--- config.mk ---
export PLATFORM = ihp-sg13g2
export DESIGN_NAME = ov7670_cfg_sequencer
export DESIGN_NICKNAME = d
export VERILOG_FILES = /design/src/rtl/ov7670_cfg_pkg.sv /design/src/rtl/ov7670_cfg_rom.sv /design/src/rtl/ov7670_cfg_sequencer.sv
export SDC_FILE = /design/constraint.sdc
export NUM_CORES = 1
export LEC_CHECK = 0
export ABC_AREA = 1
export ABC_CLOCK_PERIOD_IN_PS = 2830
export BUFFER_PORTS_ARGS = -buffer_cell sg13g2_buf_2
export CORE_MARGIN = 20
export CORE_UTILIZATION = 45
export DETAILED_ROUTE_END_ITERATION = 6
export GPL_TIMING_DRIVEN = 1
export MAX_ROUTING_LAYER = Metal4
export PLACE_DENSITY = 0.69
export SETUP_SLACK_MARGIN = 0.4
export SLEW_MARGIN = 15
export SYNTH_ARGS = -nofsm -noshare
export SYNTH_HDL_FRONTEND = slang
export SYNTH_SLANG_ARGS = --single-unit
--- constraint.sdc ---
create_clock -name clk -period 2.83 [get_ports clk]
set_input_delay 0.1415 -clock clk [delete_from_list [all_inputs] [get_ports clk]]
set_output_delay 0.1415 -clock clk [all_outputs]
set_load 0.1 [all_outputs]
--- src/rtl/ov7670_cfg_pkg.sv ---
// Shared FSM states, table markers and entry layout for the OV7670 configuration sequencer.
package ov7670_cfg_pkg;

  typedef enum logic [3:0] {
    ST_IDLE,
    ST_FETCH,
    ST_LATCH,
    ST_ISSUE,
    ST_WAIT,
    ST_ERR_HOLD,
    ST_GAP,
    ST_DELAY,
    ST_DONE,
    ST_FAIL
  } state_t;

  localparam logic [15:0] END_MARK   = 16'hFFFF;
  localparam logic [15:0] DELAY_MARK = 16'hFFF0;

  typedef struct packed {
    logic [7:0] addr;
    logic [7:0] data;
  } cfg_entry_t;

endpackage

--- src/rtl/ov7670_cfg_rom.sv ---
// OV7670 register table: {reg_addr, reg_data} per entry, one-clock registered read.
module ov7670_cfg_rom
  import ov7670_cfg_pkg::*;
#(
  parameter int unsigned ROM_AW = 7
) (
  input  logic              clk,
  input  logic [ROM_AW-1:0] addr,
  output logic [15:0]       data
);

  // Entry 0 soft-resets the sensor, so entry 1 must give it time to settle.
  always_ff @(posedge clk) begin
    case (addr)
      ROM_AW'(0): data <= 16'h1280;
      ROM_AW'(1): data <= DELAY_MARK;
      ROM_AW'(2): data <= 16'h1101;
      ROM_AW'(3): data <= 16'h40D0;
      default:    data <= END_MARK;
    endcase
  end

endmodule

--- src/rtl/ov7670_cfg_sequencer.sv ---
// Walks the OV7670 register table and drives one SCCB master write per entry,
// with retry on NACK/timeout, a settle delay on DELAY markers and sticky result flags.
module ov7670_cfg_sequencer
  import ov7670_cfg_pkg::*;
#(
  parameter int unsigned CLK_HZ      = 100_000_000,
  parameter int unsigned ROM_AW      = 7,
  parameter int unsigned DELAY_CYC   = 1_000_000,
  parameter int unsigned GAP_CYC     = 2_000,
  parameter int unsigned TIMEOUT_CYC = 100_000,
  parameter int unsigned MAX_RETRY   = 3
) (
  input  logic              clk,
  input  logic              reset,
  input  logic              i_start,
  input  logic              i_sccb_done,
  input  logic              i_sccb_ack_error,
  output logic              o_sccb_start,
  output logic [7:0]        o_sccb_addr,
  output logic [7:0]        o_sccb_data,
  output logic              o_busy,
  output logic              o_init_done,
  output logic              o_init_fail,
  output logic [ROM_AW-1:0] o_fail_index
);

  localparam int unsigned CNT_MAX =
    (DELAY_CYC > GAP_CYC) ? ((DELAY_CYC > TIMEOUT_CYC) ? DELAY_CYC : TIMEOUT_CYC)
                          : ((GAP_CYC > TIMEOUT_CYC) ? GAP_CYC : TIMEOUT_CYC);
  localparam int unsigned CNT_W   = $clog2(CNT_MAX + 1);
  localparam int unsigned RETRY_W = (MAX_RETRY > 0) ? $clog2(MAX_RETRY + 1) : 1;

  state_t               state;
  logic [ROM_AW-1:0]    index;
  logic [RETRY_W-1:0]   retry;
  logic [CNT_W-1:0]     cnt;
  logic                 ack_prev;
  logic [15:0]          rom_word;
  cfg_entry_t           entry;
  logic                 ack_rise;

  ov7670_cfg_rom #(.ROM_AW(ROM_AW)) u_rom (
    .clk  (clk),
    .addr (index),
    .data (rom_word)
  );

  assign entry    = rom_word;
  assign ack_rise = i_sccb_ack_error & ~ack_prev;

  // One counter serves the timeout, gap and delay phases since they never overlap.
  always_ff @(posedge clk) begin
    if (reset) begin
      state        <= ST_IDLE;
      index        <= '0;
      retry        <= '0;
      cnt          <= '0;
      ack_prev     <= 1'b0;
      o_sccb_start <= 1'b0;
      o_sccb_addr  <= '0;
      o_sccb_data  <= '0;
      o_busy       <= 1'b0;
      o_init_done  <= 1'b0;
      o_init_fail  <= 1'b0;
      o_fail_index <= '0;
    end else begin
      ack_prev <= i_sccb_ack_error;
      case (state)
        ST_IDLE, ST_DONE, ST_FAIL: begin
          if (i_start) begin
            index       <= '0;
            retry       <= '0;
            cnt         <= '0;
            o_init_done <= 1'b0;
            o_init_fail <= 1'b0;
            o_busy      <= 1'b1;
            state       <= ST_FETCH;
          end
        end
        ST_FETCH: state <= ST_LATCH;
        ST_LATCH: begin
          // The last slot acts as END so a table without a terminator cannot run away.
          if (entry == END_MARK || index == {ROM_AW{1'b1}}) begin
            o_busy      <= 1'b0;
            o_init_done <= 1'b1;
            state       <= ST_DONE;
          end else if (entry == DELAY_MARK) begin
            cnt   <= '0;
            state <= ST_DELAY;
          end else begin
            o_sccb_addr <= entry.addr;
            o_sccb_data <= entry.data;
            state       <= ST_ISSUE;
          end
        end
        ST_ISSUE: begin
          o_sccb_start <= 1'b1;
          cnt          <= '0;
          state        <= ST_WAIT;
        end
        ST_WAIT: begin
          if (i_sccb_done) begin
            o_sccb_start <= 1'b0;
            retry        <= '0;
            index        <= index + 1'b1;
            cnt          <= '0;
            state        <= ST_GAP;
          end else if (ack_rise || cnt == CNT_W'(TIMEOUT_CYC - 1)) begin
            o_sccb_start <= 1'b0;
            cnt          <= '0;
            state        <= ST_ERR_HOLD;
          end else begin
            cnt <= (cnt == {CNT_W{1'b1}}) ? cnt : cnt + 1'b1;
          end
        end
        ST_ERR_HOLD: begin
          // The gap only starts counting once the master has released ack_error.
          if (i_sccb_ack_error) begin
            cnt <= '0;
          end else if (cnt == CNT_W'(GAP_CYC - 1)) begin
            cnt <= '0;
            if (retry == RETRY_W'(MAX_RETRY)) begin
              o_busy       <= 1'b0;
              o_init_fail  <= 1'b1;
              o_fail_index <= index;
              state        <= ST_FAIL;
            end else begin
              retry <= retry + 1'b1;
              state <= ST_ISSUE;
            end
          end else begin
            cnt <= (cnt == {CNT_W{1'b1}}) ? cnt : cnt + 1'b1;
          end
        end
        ST_GAP: begin
          if (cnt == CNT_W'(GAP_CYC - 1)) begin
            cnt   <= '0;
            state <= ST_FETCH;
          end else begin
            cnt <= (cnt == {CNT_W{1'b1}}) ? cnt : cnt + 1'b1;
          end
        end
        ST_DELAY: begin
          if (cnt == CNT_W'(DELAY_CYC - 1)) begin
            cnt   <= '0;
            index <= index + 1'b1;
            state <= ST_FETCH;
          end else begin
            cnt <= (cnt == {CNT_W{1'b1}}) ? cnt : cnt + 1'b1;
          end
        end
        default: state <= ST_IDLE;
      endcase
    end
  end

endmodule

# Yosys cells after proc, flatten, opt, wreduce, memory -nomap -nowiden
# Index checks and enable logic that the tools add are counted.
[classes] addsub=3 eq_ne=32 muxes=48 bitwise_logic=5 reduce_logical=22
[op_table] cell="$mux W20" n=9
[op_table] cell="$pmux W20 S7" n=1
[op_table] cell="$pmux W16 S4" n=1
[op_table] cell="$eq A20 B20 Y1 const B" n=2
[op_table] cell="$mux W4" n=9
[op_table] cell="$eq A16 B16 Y1 const B" n=2
[op_table] cell="$pmux W4 S8" n=1
[op_table] cell="$ne A2 B2 Y1 const B" n=11
[op_table] cell="$mux W7" n=3
[op_table] cell="$pmux W7 S3" n=1
[op_table] cell="$add A20 B1 Y20 const B" n=1
[op_table] cell="$eq A20 B11 Y1 const B" n=1
[op_table] cell="$eq A20 B17 Y1 const B" n=1
[op_table] cell="$reduce_and A6 Y1" n=3
[op_table] cell="$eq A4 B3 Y1 const B" n=4
[op_table] cell="$eq A7 B2 Y1 const B" n=2
[op_table] cell="$mux W1" n=12
[op_table] cell="$reduce_and A4 Y1" n=3
[op_table] cell="$mux W2" n=5
[op_table] cell="$reduce_bool A3 Y1" n=3
[op_table] cell="$eq A4 B2 Y1 const B" n=2
[op_table] cell="$eq A4 B4 Y1 const B" n=2
[op_table] cell="$add A7 B1 Y7 const B" n=1
[op_table] cell="$eq A7 B1 Y1 const B" n=1
[op_table] cell="other kinds (20)" n=29
[word_totals] regBits=77 out_inout_bits=27

# Longest topological paths before layout
[logic_depth] word_depth=6 mapped_depth=15 mapped_depth_nobuf=15

# Hierarchy
# A second synthesis with hierarchy kept.
[unflattened] hier_cells=459 hier_area_um2=6658.7
[modules_own_cells] module="ov7670_cfg_sequencer" instances=1 cells_each=429 area_each_um2=6076.3 seq_area_each_um2=2988.3
[modules_own_cells] module="ov7670_cfg_rom" instances=1 cells_each=30 area_each_um2=582.4 seq_area_each_um2=391.9

# Worst setup path before layout
# No wires, ideal clock.
[synth_timing] kind="register to register" start="reg cnt[0]" end="reg cnt[12]" setup_time_ns=0.125 arrival_time_ns=1.582 setup_slack_ns=1.123 stages_incl_launch_ff=12 path_cell_list="dfrbpq_1 > nand2_2 > nor3_2 > nand4_1 > nor3_2 > nand4_1 > nor2_2 > nand2_2 > nor2b_2 > buf_8 > o21ai_1 > a21oi_2"
[synth_via] elab_chain_cells=5 word_cells_on_any_way=13 cone_classes="add/sub: 1; eq/ne: 4; mux: 7; reduce/logical: 1"
[synth_lines] element="start: declaration" line_no="ov7670_cfg_sequencer.sv:36" source="logic [CNT_W-1:0] cnt;"
[synth_lines] element="start signal: assignment" line_no="ov7670_cfg_sequencer.sv:113" source="cnt <= (cnt == {CNT_W{1'b1}}) ? cnt : cnt + 1'b1;"
[synth_lines] element="start signal: assignment" line_no="ov7670_cfg_sequencer.sv:132" source="cnt <= (cnt == {CNT_W{1'b1}}) ? cnt : cnt + 1'b1;"
[synth_lines] element="start signal: assignment" line_no="ov7670_cfg_sequencer.sv:140" source="cnt <= (cnt == {CNT_W{1'b1}}) ? cnt : cnt + 1'b1;"
[synth_lines] element="$add A20 B1 Y20 (tied with other cells)"
[synth_lines] element="$mux W20 or $logic_or A1 B1 Y1 (tied branches)"
[synth_lines] element="$mux W20 (on tied branches)" line_no="ov7670_cfg_sequencer.sv:120, ov7670_cfg_sequencer.sv:136, ov7670_cfg_sequencer.sv:108"
[synth_lines] element="$mux W20 (on tied branches)" line_no="ov7670_cfg_sequencer.sv:118, ov7670_cfg_sequencer.sv:102"
[synth_lines] element="$pmux W20 S7 (*)" line_no="ov7670_cfg_sequencer.sv:68" source="case (state)"
# Every way passes the cells marked *; elsewhere a longest branch is shown, timed or not.
# A chain may end at the register's enable or synchronous reset.

# Worst setup path after layout
[layout_timing] start="reg cnt[0]" end="reg cnt[4]"
# The elaborated chain is that of the path after synthesis.

==> results.json <==
{
  "gp_congestion": 0.609,
  "rows": 29,
  "wl_metal3_um": 4730,
  "regToRegSetupSlack_ps": 700,
  "place_ws_ps": 654,
  "slew-limit-headroom_pct": 85.4,
  "grt_pass1_wl_um": 17100,
  "first_iter_violations": 171,
  "hold_path_class": "in -> reg",
  "cp_cell_sequence": "nand2_2, nor3_2, nand4_1, buf_2, nor3_2, nand4_1, nor2_2, nand2_2, nor2b_2, buf_1, buf_1, o21ai_1, a21oi_1",
  "dr.pass1.iters": 4,
  "drc": 0,
  "maxCapViolations": 0,
  "cts_tree": "built",
  "drtAntennaViolNets": 0,
  "cts.clk_slew.worst_paths_ps": 30,
  "post-route-period-util_pct": 75.4,
  "drv_fanout": 1,
  "holdBufCountCts": 0,
  "slowest_delay_ps": 250,
  "critPathKind": "reg -> reg",
  "arrival_ps": 2330,
  "cts.sinks": 61,
  "rr_startpoint": "cnt[0]$_SDFFE_PP0P_",
  "yosys.area.top_type_share_pct": 49.8,
  "ctsResizeCount": 0,
  "tightest_slew_ps": 366,
  "metal4_length_um": 220,
  "rsz0062_at_grt": "no",
  "grt_pass1_vias": 2985,
  "die_x_um": 155,
  "post-route-min-period_ps": 2130,
  "synth_ff_type": "dfrbpq_1",
  "synth-seq-cells": 61,
  "routed_wl_um": 10300,
  "tapCellCount": 0,
  "fin_setup_tns_ps": 0,
  "min_to": "ack_prev$_SDFF_PP0_",
  "ir_drop_uv": 7330,
  "antenna_cells": 0,
  "drv_slew": 0,
  "htreeDepth": 4,
  "yosys_warnings": 1,
  "syn2layout_area_growth_pct": 18.3,
  "start_util_pct": 47.5,
  "totalPowerFinal_uw": 2810,
  "crit_fanout": 8,
  "clk_latency_ps": 330,
  "grt_start_max_net_pins": 17,
  "grt_overflow_total": 0,
  "synth_common_cells": "66 x inv_1, 61 x dfrbpq_1, 60 x a21oi_1",
  "vias": 2911,
  "hold_viol_final": 0,
  "grt_usage_pct": 8.60,
  "synth.most_common_cell": "inv_1",
  "startpoint_type": "flop",
  "hold_path_startpoint": "i_sccb_ack_error",
  "syn-cell-area_mm2": 0.00600,
  "critPathLaunch": "cnt[0]$_SDFFE_PP0P_",
  "clockBufferDepth": 2,
  "rr_endpoint": "cnt[4]$_SDFFE_PP0P_",
  "avgSynthCellArea_um2": 14.3,
  "cpMaxStageDelayCell": "nand4_1",
  "synth.area.top_cells": "dfrbpq_1 50%, a21oi_1 9.1%, o21ai_1 7.1%",
  "cts_setup_buffers": 0,
  "antenna_found_initial": 0,
  "drive_gt1_share_pct": 10.8,
  "post_drt_via_cell_ratio": 5.50,
  "die_h_um": 155,
  "drt-metal2-wl_um": 5310,
  "seq_area_frac_synth_pct": 49.8,
  "cts_buffers": 17,
  "worstPathRequired_ps": 3030,
  "dieArea_mm2": 0.0242,
  "violations": "max-fanout violations",
  "synth_cells": 420,
  "holdPathStages": 3,
  "endpoint_kind": "flop",
  "hpwl_um": 8040,
  "yosys.area.top_type": "dfrbpq_1",
  "p_per_area_mw_per_mm2": 396,
  "fin_worst_skew_ps": 2.73,
  "yosys.cell_types.count": 27,
  "p_leak_uw": 0.373,
  "cts_root_buffer": "buf_4",
  "core_mm2": 0.0126,
  "boundaryPins": 32,
  "highest_layer": "Metal4",
  "whs_ps": 16.7,
  "io_buffers": 31,
  "status": "finished, violations left",
  "finalSetupViolations": 0,
  "rr_worst_depth": 13,
  "wl_per_cell_um": 19.4,
  "layout.nets": 533,
  "fmax_mhz": 469,
  "worst_slack_ps": 697
}
==> power by group <==
group / switching (µW) / internal [µW]
clock network: 240 / 428
registers: 52.3 / 1310
logic: 597 / 182
==> sequential cells by signal (all words and copies together) (netlist names), 2 cells and up <==
| signal | flops |
|---|---|
| index | 7 |
| state | 4 |
| o_fail_index | 7 |
| cnt | 20 |
| o_sccb_data | 3 |
| retry | 2 |
| u_rom.data | 8 |
| o_sccb_addr | 5 |
==> cell type report <==
type	instances	area (µm²)
Fill cell	713	5530
Inverter	66	359
Tie cell	61	443
Sequential cell	61	2990
Timing Repair Buffer	48	406
Clock inverter	3	16.3
Multi-Input combinational cell	273	2490
Clock buffer	17	392
==> metrics by stage <==
step                cell area (µm²)  std cells  utilization (%)
global placement               6670        507             52.8
finish                         7100        529             56.2
CTS                            7080        527             56.1
detailed placement             6670        507             52.8
floorplan                      6440        480                -
global route                   7100        529             56.2
==> logic make-up after synthesis <==
family	synth area share, %
AO/OA/AOI/OAI	17.1
other	0.121
AND/OR/NAND/NOR	21.5
XOR/XNOR	2.90
flip-flops	49.8
buffers and inverters	8.56
==> cells in the final DEF, fill, tap and decap left out <==
cell,Yosys,layout
a21oi_1,60,60
a21oi_2,1,1
a221oi_1,2,2
a22oi_1,1,1
and2_1,3,3
and3_1,2,2
buf_1,18,16
buf_2,0,32
buf_4,0,1
buf_8,1,16
dfrbpq_1,61,61
inv_1,66,69
nand2_1,49,49
nand2_2,3,3
nand2b_1,5,5
nand3_1,16,16
nand3b_1,2,2
nand4_1,8,8
nor2_1,26,26
nor2_2,1,1
nor2b_1,8,8
nor2b_2,1,1
nor3_1,17,17
nor3_2,2,2
nor4_1,7,7
o21ai_1,47,47
tiehi,1,61
xnor2_1,9,9
xor2_1,3,3
==> per-layer routing <==
| metal | track usage [%] | vias to the layer above |
|---|---|---|
| Metal1 | - | 1589 |
| Metal2 | 14.9 | 1272 |
| Metal3 | 10.3 | 50 |
| Metal4 | 0 | 0 |
| Metal5 | - | - |
==> how the worst max path moves through the flow <==
stage,endpoint,slack (ps),cells past startpoint
3_5_place_dp,cnt[4]$_SDFFE_PP0P_,650,12
2_1_floorplan,cnt[12]$_SDFFE_PP0P_,1120,11
4_1_cts,cnt[4]$_SDFFE_PP0P_,630,12
3_3_place_gp,cnt[5]$_SDFFE_PP0P_,800,12
6_report,cnt[4]$_SDFFE_PP0P_,700,13
5_1_grt,cnt[4]$_SDFFE_PP0P_,490,13
==> worst max-delay path: cells and delay by family (launching register included) <==
kind	cells	cell delay, ps
and+or+nand+nor	8	1090
DFF	1	220
AOI/OAI and AO/OA	2	180
buffers and inverters	3	510
(Power assumes the default switching activity.)
